## src/rtl/rx_forward_filter.sv

```systemverilog
// rx_forward_filter: per-port RX filter that makes drop, prune and mirror decisions, emits one metadata word per frame, and passes payload with MTU truncation.
// Define RX_FWD_STORM_CTRL_EN to build the broadcast/multicast token-bucket storm control.
module rx_forward_filter #(
  parameter int PORT_NUM       = 4,
  parameter int DATA_WIDTH     = 32,
  parameter int METADATA_WIDTH = 64,
  parameter int CNT_WIDTH      = 16,
  parameter int TOKEN_WIDTH    = 16,
  parameter int REFILL_SHIFT   = 10
) (
  input  logic                      i_clk,
  input  logic                      i_rst,
  input  logic                      i_port_rxmac_down_regs,
  input  logic                      i_port_broadcast_drop_regs,
  input  logic                      i_port_multicast_drop_regs,
  input  logic                      i_port_loopback_drop_regs,
  input  logic [15:0]               i_port_mtu_regs,
  input  logic [PORT_NUM-1:0]       i_port_mirror_frwd_regs,
  input  logic [TOKEN_WIDTH-1:0]    i_storm_rate,
  input  logic [TOKEN_WIDTH-1:0]    i_storm_burst,
  input  logic                      i_frm_info_vld,
  input  logic [PORT_NUM-1:0]       i_rx_port,
  input  logic [2:0]                i_vlan_pri,
  input  logic                      i_frm_qbu,
  input  logic [1:0]                i_frm_cb_op,
  input  logic                      i_broadcast_frm_en,
  input  logic                      i_multicast_frm_en,
  input  logic                      i_lookback_frm_en,
  input  logic                      i_swlist_vld,
  input  logic [PORT_NUM-1:0]       i_swlist_tx_port,
  input  logic [DATA_WIDTH:0]       i_axi_data,
  input  logic [DATA_WIDTH/8-1:0]   i_axi_keep,
  input  logic                      i_axi_valid,
  output logic                      o_axi_ready,
  input  logic                      i_axi_last,
  output logic [DATA_WIDTH:0]       o_axi_data,
  output logic [DATA_WIDTH/8-1:0]   o_axi_keep,
  output logic                      o_axi_valid,
  input  logic                      i_axi_ready,
  output logic                      o_axi_last,
  output logic [METADATA_WIDTH-1:0] o_metadata,
  output logic                      o_metadata_valid,
  output logic                      o_metadata_last,
  input  logic                      i_metadata_ready,
  output logic                      o_ultrashort_pulse,
  output logic                      o_overlength_pulse,
  output logic                      o_crcerr_pulse,
  output logic [CNT_WIDTH-1:0]      o_loopback_cnt,
  output logic [CNT_WIDTH-1:0]      o_bcast_drop_cnt,
  output logic [CNT_WIDTH-1:0]      o_mcast_drop_cnt,
  output logic [CNT_WIDTH-1:0]      o_overlength_cnt
);

  localparam int KEEP_W = DATA_WIDTH / 8;
  localparam int KCNT_W = $clog2(KEEP_W + 1);
  localparam int BCNT_W = 17;

  typedef enum logic [2:0] {S_IDLE, S_DECIDE, S_META, S_FWD, S_DISC} state_t;

  state_t              state;
  logic                info_got, sw_got;
  logic [PORT_NUM-1:0] lat_rx_port, lat_swlist;
  logic [2:0]          lat_vlan_pri;
  logic                lat_qbu;
  logic [1:0]          lat_cb_op;
  logic                lat_bcast, lat_mcast, lat_loop;
  logic [15:0]         mtu_q;
  logic [BCNT_W-1:0]   byte_cnt, cnt_next;
  logic [KCNT_W-1:0]   keep_bytes;
  logic                fwd, hs, over;

  logic [PORT_NUM-1:0] tx_dec;
  logic                is_bc, is_mc, bc_drop, mc_drop, drop;
  logic                bc_empty, mc_empty;

  function automatic logic [CNT_WIDTH-1:0] sat_inc(input logic [CNT_WIDTH-1:0] v);
    return (&v) ? v : v + CNT_WIDTH'(1);
  endfunction

  // NOTE: every variable written in always_comb gets a value first, so no latch is inferred.
  always_comb begin
    keep_bytes = '0;
    for (int i = 0; i < KEEP_W; i++) keep_bytes = keep_bytes + KCNT_W'(i_axi_keep[i]);
  end

  assign fwd      = (state == S_FWD);
  assign hs       = fwd & i_axi_valid & i_axi_ready;
  assign cnt_next = byte_cnt + BCNT_W'(keep_bytes);
  assign over     = fwd & (cnt_next > {1'b0, mtu_q});

  // Pass-through while forwarding; the truncating beat is forced to last with crcerr set.
  assign o_axi_valid = fwd & i_axi_valid;
  assign o_axi_ready = fwd ? i_axi_ready : (state == S_DISC);
  assign o_axi_keep  = fwd ? i_axi_keep : '0;
  assign o_axi_last  = fwd & (i_axi_last | over);
  assign o_axi_data  = fwd ? {i_axi_data[DATA_WIDTH] | over, i_axi_data[DATA_WIDTH-1:0]} : '0;

  // Broadcast wins over multicast: a frame flagged as both is treated purely as broadcast.
  always_comb begin
    tx_dec = lat_swlist | i_port_mirror_frwd_regs;
    if (lat_loop && i_port_loopback_drop_regs) tx_dec = tx_dec & ~lat_rx_port;
    is_bc   = lat_bcast;
    is_mc   = lat_mcast & ~lat_bcast;
    bc_drop = is_bc & (i_port_broadcast_drop_regs | bc_empty);
    mc_drop = is_mc & (i_port_multicast_drop_regs | mc_empty);
    drop    = i_port_rxmac_down_regs | bc_drop | mc_drop | (tx_dec == '0);
  end

`ifdef RX_FWD_STORM_CTRL_EN
  logic [REFILL_SHIFT-1:0] refill_timer;
  logic [TOKEN_WIDTH-1:0]  bc_tok, mc_tok;
  logic                    refill_tick, bc_consume, mc_consume;

  function automatic logic [TOKEN_WIDTH-1:0] tok_next(
    input logic [TOKEN_WIDTH-1:0] tok,
    input logic                   consume,
    input logic                   tick,
    input logic [TOKEN_WIDTH-1:0] rate,
    input logic [TOKEN_WIDTH-1:0] burst
  );
    logic [TOKEN_WIDTH:0] sum;
    sum = {1'b0, tok} - {{TOKEN_WIDTH{1'b0}}, consume} + (tick ? {1'b0, rate} : '0);
    return (sum > {1'b0, burst}) ? burst : sum[TOKEN_WIDTH-1:0];
  endfunction

  assign refill_tick = &refill_timer;
  assign bc_empty    = (bc_tok == '0);
  assign mc_empty    = (mc_tok == '0);
  assign bc_consume  = (state == S_DECIDE) & is_bc & ~drop;
  assign mc_consume  = (state == S_DECIDE) & is_mc & ~drop;

  always_ff @(posedge i_clk) begin
    if (i_rst) begin
      refill_timer <= '0;
      bc_tok       <= '0;
      mc_tok       <= '0;
    end else begin
      refill_timer <= refill_timer + REFILL_SHIFT'(1);
      bc_tok       <= tok_next(bc_tok, bc_consume, refill_tick, i_storm_rate, i_storm_burst);
      mc_tok       <= tok_next(mc_tok, mc_consume, refill_tick, i_storm_rate, i_storm_burst);
    end
  end
`else
  logic unused_storm;
  assign bc_empty     = 1'b0;
  assign mc_empty     = 1'b0;
  assign unused_storm = &{1'b0, i_storm_rate, i_storm_burst, 1'(REFILL_SHIFT)};
`endif

  // NOTE: sequential state is updated with non-blocking assignments only.
  always_ff @(posedge i_clk) begin
    if (i_rst) begin
      state              <= S_IDLE;
      info_got           <= 1'b0;
      sw_got             <= 1'b0;
      lat_rx_port        <= '0;
      lat_swlist         <= '0;
      lat_vlan_pri       <= '0;
      lat_qbu            <= 1'b0;
      lat_cb_op          <= '0;
      lat_bcast          <= 1'b0;
      lat_mcast          <= 1'b0;
      lat_loop           <= 1'b0;
      mtu_q              <= '0;
      byte_cnt           <= '0;
      o_metadata         <= '0;
      o_metadata_valid   <= 1'b0;
      o_metadata_last    <= 1'b0;
      o_ultrashort_pulse <= 1'b0;
      o_overlength_pulse <= 1'b0;
      o_crcerr_pulse     <= 1'b0;
      o_loopback_cnt     <= '0;
      o_bcast_drop_cnt   <= '0;
      o_mcast_drop_cnt   <= '0;
      o_overlength_cnt   <= '0;
    end else begin
      o_ultrashort_pulse <= 1'b0;
      o_overlength_pulse <= 1'b0;
      o_crcerr_pulse     <= 1'b0;
      unique case (state)
        S_IDLE: begin
          if (i_frm_info_vld) begin
            info_got     <= 1'b1;
            lat_rx_port  <= i_rx_port;
            lat_vlan_pri <= i_vlan_pri;
            lat_qbu      <= i_frm_qbu;
            lat_cb_op    <= i_frm_cb_op;
            lat_bcast    <= i_broadcast_frm_en;
            lat_mcast    <= i_multicast_frm_en;
            lat_loop     <= i_lookback_frm_en;
          end
          if (i_swlist_vld) begin
            sw_got     <= 1'b1;
            lat_swlist <= i_swlist_tx_port;
          end
          if ((info_got | i_frm_info_vld) && (sw_got | i_swlist_vld)) begin
            info_got <= 1'b0;
            sw_got   <= 1'b0;
            state    <= S_DECIDE;
          end
        end
        S_DECIDE: begin
          mtu_q    <= i_port_mtu_regs;
          byte_cnt <= '0;
          if (lat_loop) o_loopback_cnt <= sat_inc(o_loopback_cnt);
          if (bc_drop)  o_bcast_drop_cnt <= sat_inc(o_bcast_drop_cnt);
          if (mc_drop)  o_mcast_drop_cnt <= sat_inc(o_mcast_drop_cnt);
          if (drop) begin
            state <= S_DISC;
          end else begin
            o_metadata       <= METADATA_WIDTH'({lat_vlan_pri, lat_qbu, lat_cb_op, lat_rx_port, tx_dec});
            o_metadata_valid <= 1'b1;
            o_metadata_last  <= 1'b1;
            state            <= S_META;
          end
        end
        S_META: begin
          if (i_metadata_ready) begin
            o_metadata_valid <= 1'b0;
            o_metadata_last  <= 1'b0;
            state            <= S_FWD;
          end
        end
        S_FWD: begin
          if (hs) begin
            byte_cnt <= cnt_next;
            if (i_axi_last) begin
              o_ultrashort_pulse <= (cnt_next < BCNT_W'(64));
              o_crcerr_pulse     <= i_axi_data[DATA_WIDTH];
            end
            if (over) begin
              o_overlength_pulse <= 1'b1;
              o_overlength_cnt   <= sat_inc(o_overlength_cnt);
              state              <= i_axi_last ? S_IDLE : S_DISC;
            end else if (i_axi_last) begin
              state <= S_IDLE;
            end
          end
        end
        S_DISC: begin
          if (i_axi_valid && i_axi_last) state <= S_IDLE;
        end
        default: state <= S_IDLE;
      endcase
    end
  end

endmodule
```

## config.mk

```make
export PLATFORM = ihp-sg13g2
export DESIGN_NAME = rx_forward_filter
export DESIGN_NICKNAME = d
export VERILOG_FILES = /design/src/rtl/rx_forward_filter.sv
export SDC_FILE = /design/constraint.sdc
export NUM_CORES = 1
export LEC_CHECK = 0
export BUFFER_PORTS_ARGS = -buffer_cell sg13g2_buf_4
export CORE_MARGIN = 25
export CORE_UTILIZATION = 45
export CTS_BUF_LIST = sg13g2_buf_2 sg13g2_buf_4 sg13g2_buf_8
export DETAILED_ROUTE_END_ITERATION = 8
export GPL_ROUTABILITY_DRIVEN = 0
export PLACE_DENSITY = 0.75
export SETUP_SLACK_MARGIN = 0.15
export SLEW_MARGIN = 20
export SYNTH_ARGS = -nofsm -noshare
export SYNTH_HDL_FRONTEND = slang
export SYNTH_SLANG_ARGS = --single-unit
```

## constraint.sdc

```tcl
create_clock -name i_clk -period 3.42 [get_ports i_clk]
set_clock_uncertainty 0.1 [all_clocks]
set_input_delay 0.684 -clock i_clk [delete_from_list [all_inputs] [get_ports i_clk]]
set_output_delay 0.684 -clock i_clk [all_outputs]
set_load 0.005 [all_outputs]
```

# Yosys cells after proc, flatten, opt, wreduce, memory -nomap -nowiden
# Cells that the tools add are included.
# word_totals
wordCells,118
ff_bits,137
output_inout_bits,173
in_bits,118
# classes
bitwise,26
n_lt_le_gt_ge,2
mux,23
reduce_logical,27
n_addsub,8
n_eq_ne,10
# ops
cell,count
$add A16 B1 Y16 const B,4
$reduce_and A16 Y1,4
$pmux W17 S2,1
$mux W33,1
$mux W3,8
$add A17 B3 Y17,1
$gt A17 B16 Y1,1
$lt A17 B7 Y1 const B,1
$mux W17,1
$pmux W3 S5,1
$reduce_and A2 Y1,6
$reduce_and A3 Y1,4
$not A1 Y1,9
$mux W1,8
$mux W4,2
$reduce_bool A2 Y1,4
$and A1 B1 Y1,7
$or A1 B1 Y1,7
$eq A3 B2 Y1 const B,2
$ne A2 B2 Y1 const B,3
$reduce_and A5 Y1,1
$and A4 B4 Y4,1
$logic_not A4 Y1,1
$ne A2 B1 Y1 const B,2
14 further kinds,16

# Longest topological paths before layout
# Gate-level depths: netlist (run 1).
# depth
depth_word,9
ltp_mapped,16
depth_no_buf,11

# Least setup slack after synthesis (run 1)
# No wires, ideal clock.
# synth_timing
kind,in2out
startpoint,input i_axi_keep[2]
endpoint,output o_axi_data[32]
setup_slack_ns,0.174
path_stages,15
t_required_ns,2.636
arrival_ns,2.462
path_buffers,5
path_cell_list,buf_16 -> o21ai_1 -> a221oi_1 -> nor3_2 -> buf_8 -> nor4_2 -> buf_8 -> o21ai_1 -> a221oi_1 -> nand4_1 -> o21ai_1 -> buf_8 -> nand2b_2 -> buf_8 -> a21oi_1
# synth_between
elab_chain_cells,7
# synth_rtl
element,line_no,text
start: declaration,32,"input logic [DATA_WIDTH/8-1:0] i_axi_keep,"
$add A2 B1 Y3,83,for (int i = 0; i < KEEP_W; i++) keep_bytes = keep_bytes + KCNT_W'(i_axi_keep[i]);
$add A3 B1 Y3,83,
$add A17 B3 Y17,88,assign cnt_next = byte_cnt + BCNT_W'(keep_bytes);
$gt A17 B16 Y1,89,"assign over = fwd & (cnt_next > {1'b0, mtu_q});"
$and A1 B1 Y1,89,
$or A1 B1 Y1,96,"assign o_axi_data = fwd ? {i_axi_data[DATA_WIDTH] | over, i_axi_data[DATA_WIDTH-1:0]} : '0;"
$mux W33,96,
end: declaration,36,"output logic [DATA_WIDTH:0] o_axi_data,"
# No other way between the ends.

# Worst setup path after layout (run 1)
# Same ends and word-level chain as after synthesis.

==> summary.md, run 1 <==
| Metric | Value |
|---|---|
| Relative slew margins | between 80% and 90% |
| Synth warn | 1 |
| CTS buffer count | 49 |
| Area leader, netlist | dfrbpq_1 |
| R2R Path Start | byte_cnt[3] |
| Syn Area/Cell | 14.7 um^2 |
| Cells after synthesis | between 1,000 and 1,500 |
| CTS tree | done |
| Max-fanout violation count | 1 |
| I/O pin total | 291 |
| CP Data Required Time | around 2600 ps |
| First-pass GRT wire length | ~56,000 um |
| Setup ws final | approximately 85 ps |
| Library cells used by synthesis | 39 |
| Worst Setup SP | i_axi_keep[2] |
| Tap cell count | 0 |
| DRT Pass-1 Iters | 4 |
| Worst min-delay path category | reg2reg |
| Fin crit share | 97.5% |
| Pwr/cell area | roughly 220 mW/mm^2 |
| Slew of the pin with the lowest slew margin | 440 ps |
| Tot GR Track Use | 8.77% |
| # rows | 48 |
| Die Ht | ~240 um |
| Core ar. | between 0.03 and 0.04 mm^2 |
| ANT nets after route | 0 |
| Die Area | ~0.056 mm^2 |
| Worst slack at placement | ~60 ps |
| WL Metal2 | approximately 20,000 um |
| Ys flop type | dfrbpq_1 |
| Antenna diodes | 0 |
| Worst-path clk slew | around 30 ps |
| Synth area leaders | dfrbpq_1 43%, nor2_1 5.5%, nand2_1 5.3%, buf_1 5.2%, a21oi_1 5.0% |
| # setup viols final | 0 |
| # port buffers | 208 |
| Setup crit start kind | primary input |
| Die X | about 240 um |
| Crit path capture type | output port |
| Setup TNS | 0 ps |
| Post-Route WL | 37,800 um |
| Detail Placement HPWL | about 31,000 um |
| Fill cells | 1,803 |
| Pins Over Slew Limit | 0 |
| Wire length on Metal4 | between 1000 and 1500 um |
| Status | finished, violations left |
| Grt ovf | 0 |
| 1st-iter DRT viols | 335 |
| Crit path DAT | approximately 2600 ps |
| Hold Fails Final Rpt | 0 |
| Share of the synthesized area in the top cell type | between 40% and 50% |
| CTS Hold Bufs | 0 |
| Sequential area share after synthesis | 42.9% |
| Vias in the first global route | between 8,000 and 9,000 |
| Unrepaired setup endpoints after global routing | yes |
| Post-Syn Area | 0.0157 mm^2 |
| Vias per cell | approximately 5.4 |
| Critical path type | in2out |
| Max IR drop VDD | between 7000 and 8000 uV |
| Clock Tree Root | buf_8 |
| Share of cells above drive strength 1 | 20.3% |
| Leak Pwr | 918 nW |
| FF+latch count, synth | 137 |
| Clock Sinks | ~140 |
| Initial antenna violation count | 0 |
| Worst-path fanout max | 8 |
| Syn-to-layout area delta | 34.7% |
| H-Tree Depth | 5 |
| Largest net degree at the start of global routing | 17 |
| Worst Hold Launch | lat_qbu |
| DR vias | 8,072 |
| Fin nets | about 1,600 |
| Worst skew pair latency | 300 ps |
| Clock buffer depth | 3 |
| Max Fclk | 0.300 GHz |
| Failing checks | fanout limit |
| Minimum clock period | 3340 ps |
| Avg WL per Cell | 25.1 um |
| Drt drc | 0 |
| Starting Density | 46.5% |
| Metal3 Wirelength | ~17,000 um |
| Number of max-cap violations | 0 |
[Yosys cell counts (14+ instances only)]
library cell	count
nand2_1	115
buf_1	112
o21ai_1	40
xnor2_1	26
mux2_1	25
and2_1	58
dfrbpq_1	137
nand2b_1	14
nor4_1	15
nor2_1	118
nand4_1	26
a21oi_1	87
nand3_1	43
xor2_1	29
a21o_1	14
inv_1	39
nor3_1	23
nor2b_1	34
[stage by stage]
stage	total power (W)	cells	instance area, um^2	hold WS (ps)	util, %
finish	0.00468	1505	21100	198	62.6
global route	0.00486	1505	21100	221	62.6
floorplan	0.00287	1248	17000	177	-
detailed placement	0.00305	1420	19500	190	57.9
global placement	0.00304	1420	19500	186	57.9
CTS	0.00467	1499	20900	198	62.1
[routing by layer]
layer	track usage [%]	share of wire, %
Metal2	21.9	52
Metal3	13.9	45
Metal4	0.118	2.9
Metal5	0	0
[registers in the layout (all words and copies together), names as in the netlist, 2 cells and up]
signal / cells
byte_cnt: 17
mtu_q: 16
o_bcast_drop_cnt: 16
o_loopback_cnt: 16
o_mcast_drop_cnt: 16
o_overlength_cnt: 16
o_metadata: 14
lat_rx_port: 4
lat_swlist: 4
lat_vlan_pri: 3
state: 3
lat_cb_op: 2
[final cells by class]
type                    count  area [um^2]  share of cell area [%]
multi-input cells         755         7570                    35.9
flip-flops and latches    137         6710                    31.8
repair buffers            329         4040                    19.2
tie cells                 187         1360                    6.43
clock buffers              49         1160                    5.48
inverters                  39          214                    1.01
clock inverters             9         49.0                   0.232
[final timing paths]
| kind | to | slack, ps | depth (start not counted) |
|---|---|---|---|
| setup / recovery | o_axi_data[32] | 80 | 16 |
| hold reg to reg | lat_qbu | 200 | 2 |
| hold / removal | lat_qbu | 200 | 2 |
| setup reg to reg | o_overlength_cnt[5] | 490 | 21 |
[report_power, final]
group	internal (W)	switching [W]	total [W]
Combinational	0.000315	0.000430	0.000745
Clock	0.00105	0.000535	0.00159
Sequential	0.00229	0.0000535	0.00234
[critical path, stage by stage]
cell,delay [ps]
buf_16,60
o21ai_1,140
a221oi_1,170
nor3_2,190
buf_1,120
buf_1,80
buf_1,70
buf_2,70
nor4_2,40
or4_1,160
a221oi_1,110
nand4_1,160
o21ai_1,170
nand2b_2,160
a21oi_2,70
buf_8,90
[logic make-up after synthesis]
family	count (synthesis)	synth area share, %
AND/OR/NAND/NOR	504	29.1
AO/OA/AOI/OAI	171	11.0
buffers and inverters	169	8.98
flip-flops	137	42.9
XOR/XNOR	55	5.10
multiplexers	25	2.90
other	2	0.0927
[placed cells by master, fill, tap and decap left out, drive strengths merged]
master and instances:
buf 378, and2 58, dfrbpq 137, a21oi 92
nand2 117, nor2b 34, a221oi 12, or4 6
and4 9, a22oi 13, mux2 25, a21o 14
nand3 43, tiehi 137, nand4 26, and3 7
tielo 50, or3 2, nand2b 15, nand3b 7
nor2 119, xor2 29, or2 8, o21ai 40
xnor2 26, nor4 28, inv 48, nor3 25
[timing repair]
| item | in CTS | in global routing |
|---|---|---|
| pin swaps | 20 | 6 |
| gates resized for setup | 10 | 17 |
| setup buffers | 21 | 6 |
| setup endpoints to repair | 2 | 15 |
No activity file was read; power rests on OpenSTA's default activity.
==> inputs of run 2 (changes only) <==
- BUFFER_PORTS_ARGS: -buffer_cell sg13g2_buf_4 -> not set
- CELL_PAD_IN_SITES_DETAIL_PLACEMENT: not set -> 0
- CELL_PAD_IN_SITES_GLOBAL_PLACEMENT: not set -> 1
- DONT_BUFFER_PORTS: not set -> 1
- PLACE_DENSITY: 0.75 -> 0.88
==> run 2 against run 1 <==
- the flow still finishes with violations (fanout limit)
- combinational power decreased by 15%
- flip-flop and latch count is the same
- setup slack better by 170 ps
- via count down 9.2%
- fmax rose by 5.2%
- wire length down 6.5%
- critical endpoint is now o_overlength_cnt[15]
- largest cell class unchanged
- highest routed layer is now Metal5
==> summary.md, run 2 (synthesized netlist as in run 1, its figures left out) <==
| Metric | Value |
|---|---|
| Status | finished, violations left |
| Failing checks | fanout limit |
| Leak Pwr | 1060 nW (+16%) |
| Reg-to-Reg End | o_overlength_cnt[15] |
| Die X | 237 um (unchanged) |
| Critical path's largest stage delay | 210 ps (+20 ps) |
| Crit path DAT | 3240 ps (+690 ps) |
| Worst-path fanout max | 10 (+2) |
| Largest net degree at the start of global routing | 148 (+131) |
| Setup TNS | 0 ps (unchanged) |
| CP dominant cell by count | buf_1 |
| Worst min-delay path category | reg2reg |
| Vias in the first global route | 7,144 (-11%) |
| Number of max-cap violations | 0 (unchanged) |
| Slew of the pin with the lowest slew margin | 487 ps (+46.6 ps) |
| Worst-path clk slew | 30 ps (about the same) |
| Vias per cell | 5.81 (+8.3%) |
| Fin nets | 1,372 (-15%) |
| # setup viols final | 0 (unchanged) |
| Starting Density | 46.5% (unchanged) |
| Hold Fails Final Rpt | 0 (unchanged) |
| Pwr/cell area | 259 mW/mm^2 (+17%) |
| CTS tree | done |
| Biggest register | byte_cnt |
| Post-Layout Inst Area | 0.0177 mm^2 (-16%) |
| Post-DP Area | 0.0162 mm^2 (-17%) |
| Unrepaired setup endpoints after global routing | yes |
| Initial antenna violation count | 0 (unchanged) |
| ANT nets after route | 0 (unchanged) |
| CP Data Required Time | 3490 ps (+850 ps) |
| Core ar. | 0.0337 mm^2 (unchanged) |
| Clock Sinks | 137 (unchanged) |
| CTS Hold Bufs | 0 (unchanged) |
| Max Fclk | 0.316 GHz (+5.2%) |
| I/O pin total | 291 (unchanged) |
| FF-to-FF setup slack | 280 ps (-210 ps) |
| Relative slew margins | 80.6% (-1.9 points) |
| DRT Pass-1 Iters | 5 (+1) |
| # port buffers | 0 (-100%) |
| Drt drc | 0 (unchanged) |
| CP max stage cell | nor3_2 |
| 1st-iter DRT viols | 366 (+9.3%) |
| Detail Placement HPWL | 27,600 um (-10%) |
| Tot GR Track Use | 8.16% (-0.61 points) |
| Reg2reg path depth | 24 (+14%) |
| DR vias | 7,326 (-9.2%) |
| Share of cells above drive strength 1 | 6.90% (-13 points) |
| Max IR drop VDD | 4100 uV (-46%) |
| Minimum clock period | 3170 ps (-166 ps) |
| R2R Path Start | byte_cnt[3] |
| Clock buffer depth | 3 (unchanged) |
| Clock Tree Root | buf_8 |
| H-Tree Depth | 5 (unchanged) |
| First-pass GRT wire length | 52,400 um (-7.1%) |
| Tap cell count | 0 (unchanged) |
| Max-fanout violation count | 1 (unchanged) |
| Die Ht | 237 um (unchanged) |
| Fin crit share | 92.7% (-4.8 points) |
| Syn-to-layout area delta | 12.8% |
| Tot Pwr | 0.00458 W (-2.2%) |
| CTS buffer count | 49 (unchanged) |
| Avg WL per Cell | 28.0 um (+12%) |
| Setup crit end | o_overlength_cnt[15] |
| Crit path capture type | flop |
| Max reg flops | 17 (unchanged) |
| Pins Over Slew Limit | 0 (unchanged) |
| Worst skew pair latency | 300 ps (about the same) |
| Antenna diodes | 0 (unchanged) |
| # rows | 48 (unchanged) |
| Most frequent cells in the layout | 137 x dfrbpq_1, 137 x tiehi, 118 x nor2_1 |
| Post-Route WL | 35,300 um (-6.5%) |
| Setup crit start kind | primary input |
| Die Area | 0.0560 mm^2 (unchanged) |
| Worst Setup SP | i_axi_keep[2] |
| Grt ovf | 0 (unchanged) |
| Critical path type | in2reg |
run 2: repair_timing:
action,CTS,global route
gates cloned,0,0
endpoints found under the setup margin,2,2
setup buffers,2,27
pin swaps,2,19
gates resized for setup,3,5
run 2: cell type report:
class                      instances  area (um^2)
clock inverter                     9         49.0
multi-input combinational        755         7560
inverter                          39          212
clock buffer                      49         1160
tie                              187         1360
fill                            1978        16000
timing repair buffer              85          628
sequential                       137         6710
run 2: layer usage:
layer   vias up  track usage (%)  wire length, um
Metal5        -                0               12
Metal3      175             13.7            16800
Metal4        2           0.0236              975
Metal1     3842                -                -
Metal2     3307             19.4            17600
run 2: power by group:
group / internal [W] / switching [W]
combinational: 0.000238 / 0.000394
sequential: 0.00229 / 0.0000571
clock: 0.00105 / 0.000542
run 2: metrics by stage:
| stage | utilization [%] | instances | hold slack [ps] | setup WS [ps] |
|---|---|---|---|---|
| 6_report | 52.4 | 1261 | 192 | 250 |
| 5_1_grt | 52.4 | 1261 | 219 | 77.9 |
| 4_1_cts | 51.8 | 1234 | 195 | 163 |
| 3_5_place_dp | 48.1 | 1174 | 189 | 102 |
| 3_3_place_gp | 48.1 | 1174 | 185 | 151 |
| 2_1_floorplan | - | 1248 | 177 | 174 |
run 2: worst min path at each step:
stage	startpoint	endpoint	slack, ps	cells after the start
4_1_cts	lat_vlan_pri[1]	lat_vlan_pri[1]	200	2
3_5_place_dp	lat_vlan_pri[1]	lat_vlan_pri[1]	190	2
5_1_grt	lat_vlan_pri[0]	lat_vlan_pri[0]	220	2
6_report	lat_vlan_pri[1]	lat_vlan_pri[1]	190	2
3_3_place_gp	lat_cb_op[1]	lat_cb_op[1]	180	2
2_1_floorplan	lat_cb_op[0]	lat_cb_op[0]	180	2
run 2: critical path, delay by kind of cell:
kind	cells	cell delay, ps
simple gates	4	590
buf+inv	15	1180
compound gates	4	460
xor+xnor	2	340
==> inputs of run 3 (changes only) <==
- CORE_UTILIZATION: 45 -> 28
- PLACE_DENSITY: 0.88 -> 0.63
==> run 3 against run 2 <==
- the run still ends with fanout limit unresolved
- wire length grew 8.6%
- sequential power about the same
- non-clock buffer count is 15 lower
- critical endpoint is now o_axi_last
- via count fell by 3.4%
- power down 0.84%
- highest routed layer is now Metal4
==> summary.md, run 3 (synthesized netlist as in run 1, its figures left out) <==
| Metric | Value |
|---|---|
| Sequential Area | 0.00671 mm^2 (unchanged) |
| Worst skew pair latency | 310 ps (about the same) |
| Initial antenna violation count | 0 (unchanged) |
| Setup crit start kind | primary input |
| Avg WL per Cell | 30.8 um (+9.9%) |
| Slew of the pin with the lowest slew margin | 473 ps (-13.4 ps) |
| Internal power | 0.00355 W (-0.99%) |
| Crit path DAT | 2380 ps (-860 ps) |
| Hold Fails Final Rpt | 0 (unchanged) |
| Worst-path clk slew | 30 ps (about the same) |
| Fin nets | 1,357 (-1.1%) |
| Minimum clock period | 3170 ps (-1.95 ps) |
| Syn-to-layout area delta | 12.2% |
| Gate power share | 12.9% (-0.9 points) |
| ANT nets after route | 0 (unchanged) |
| Max-fanout violation count | 1 (unchanged) |
| Worst min-delay path category | reg2reg |
| Setup TNS | 0 ps (unchanged) |
| Max IR drop VDD | 4810 uV (+17%) |
| Metal3 Wirelength | 17,600 um (+4.7%) |
| Wire length on Metal4 | 234 um (-76%) |
| Fin crit share | 92.6% (about the same) |
| Die Ht | 286 um (+21%) |
| Crit path capture type | output port |
| Core ar. | 0.0552 mm^2 (+64%) |
| Clock Tree Root | buf_8 |
| Worst slack at placement | 127 ps (+25.0 ps) |
| Critical path type | in2out |
| Sw Share | 21.8% (+0.088 points) |
| Biggest register | byte_cnt |
| Antenna diodes | 0 (unchanged) |
| Tot GR Track Use | 5.95% (-2.2 points) |
| Reg power frac | 51.8% (+0.5 points) |
| Die X | 286 um (+21%) |
| Vias per cell | 5.68 (-2.2%) |
| Drt drc | 0 (unchanged) |
| Failing checks | fanout limit |
| # port buffers | 0 (unchanged) |
| Worst-path fanout max | 10 (unchanged) |
| # rows | 62 (+29%) |
| CP Data Required Time | 2640 ps (-850 ps) |
| Starting Density | 28.4% (-18 points) |
| WL Metal2 | 20,600 um (+17%) |
| Leak Pwr | 2410 nW (+130%) |
| CTS buffer count | 49 (unchanged) |
| Vias in the first global route | 7,126 (-0.25%) |
| Die Area | 0.0821 mm^2 (+47%) |
| Clock Sinks | 137 (unchanged) |
| Setup ws final | 252 ps (+1.95 ps) |
| H-Tree Depth | 5 (unchanged) |
| Most frequent cells in the layout | 137 x dfrbpq_1, 137 x tiehi, 118 x nor2_1 |
| Clock buffer depth | 3 (unchanged) |
| Status | finished, violations left |
| DR vias | 7,076 (-3.4%) |
| Detail Placement HPWL | 30,400 um (+10%) |
| Pwr/cell area | 258 mW/mm^2 (-0.29%) |
| Tap cell count | 0 (unchanged) |
| I/O pin total | 291 (unchanged) |
| Share of cells above drive strength 1 | 7.06% (+0.16 points) |
| Max Fclk | 0.316 GHz (about the same) |
| DRT Pass-1 Iters | 4 (-1) |
| Core Util, Final | 31.8% (-21 points) |
| Grt ovf | 0 (unchanged) |
| Relative slew margins | 81.1% (+0.54 points) |
| Unrepaired setup endpoints after global routing | yes |
| CTS tree | done |
| # setup viols final | 0 (unchanged) |
| Post-Route WL | 38,300 um (+8.6%) |
| Fill cells | 3,700 (+87%) |
| Pins Over Slew Limit | 0 (unchanged) |
| Multi-input logic area | 0.00755 mm^2 (-0.12%) |
| Largest net degree at the start of global routing | 148 (unchanged) |
| 1st-iter DRT viols | 281 (-23%) |
| Net switching power | 0.000989 W (-0.45%) |
| First-pass GRT wire length | 54,900 um (+4.9%) |
| Number of max-cap violations | 0 (unchanged) |
| Power share of the clock group | 35.3% (+0.4 points) |
| Max reg flops | 17 (unchanged) |
-- run 3: changes by cell type in the layout (fill, tap and decap cells not counted) --
| cell | previous run | this run |
|---|---|---|
| buf_8 | 49 | 50 |
| buf_2 | 6 | 8 |
| buf_1 | 79 | 61 |
| nand2b_2 | 2 | 1 |
| nand2b_1 | 13 | 14 |
| nand2_1 | 114 | 115 |
| nand2_2 | 3 | 2 |
-- run 3: per-stage QoR --
stage	hold slack, ps	cells	power, W	cell area, um^2
6_report	195	1246	0.00454	17600
3_3_place_gp	186	1174	0.00295	16200
3_5_place_dp	192	1174	0.00296	16200
2_1_floorplan	177	1248	0.00287	17000
4_1_cts	199	1234	0.00459	17400
5_1_grt	213	1246	0.00476	17600
-- run 3: cell type report --
type	instances	area share (%)
clock inverter	9	0.279
tie	187	7.72
sequential	137	38.2
clock buffer	49	6.58
inverter	39	1.21
timing repair buffer	70	3.07
multi-input combinational	755	43.0
-- run 3: routing by layer --
layer	vias up	global-route usage [%]	part of all wire, %
Metal1	3819	-	-
Metal4	0	0	0.61
Metal5	-	0	0
Metal2	3201	14.2	54
Metal3	56	9.99	46
-- run 3: worst paths after layout --
check	start	to	slack (ps)	cells after the start
worst max-delay path	i_axi_keep[2]	o_axi_last	250	13
worst min register to register	lat_mcast	lat_mcast	200	2
worst max register to register	byte_cnt[3]	o_overlength_cnt[12]	880	15
worst min-delay path	lat_mcast	lat_mcast	200	2
-- run 3: critical path, cell delays in order --
cell	delay, ps
o21ai_1	130
a221oi_1	120
buf_2	120
buf_2	80
nand3b_1	110
xnor2_1	200
a221oi_1	220
nand4_1	130
a22oi_1	100
a21o_1	150
a21o_1	150
nand2b_2	110
a21oi_2	90
-- run 3: power by group through the flow --
stage          combinational [W]  sequential [W]  clock (W)
6_report                0.000586         0.00235    0.00160
5_1_grt                 0.000673         0.00236    0.00173
4_1_cts                 0.000589         0.00235    0.00164
3_5_place_dp            0.000586         0.00237          0
3_3_place_gp            0.000582         0.00237          0
2_1_floorplan           0.000533         0.00234          0
-- run 3: repair_timing --
action	CTS	global route
gates resized for setup	0	5
pin swaps	3	19
setup buffers	2	12
hold buffers	0	0
endpoints found under the setup margin	2	2
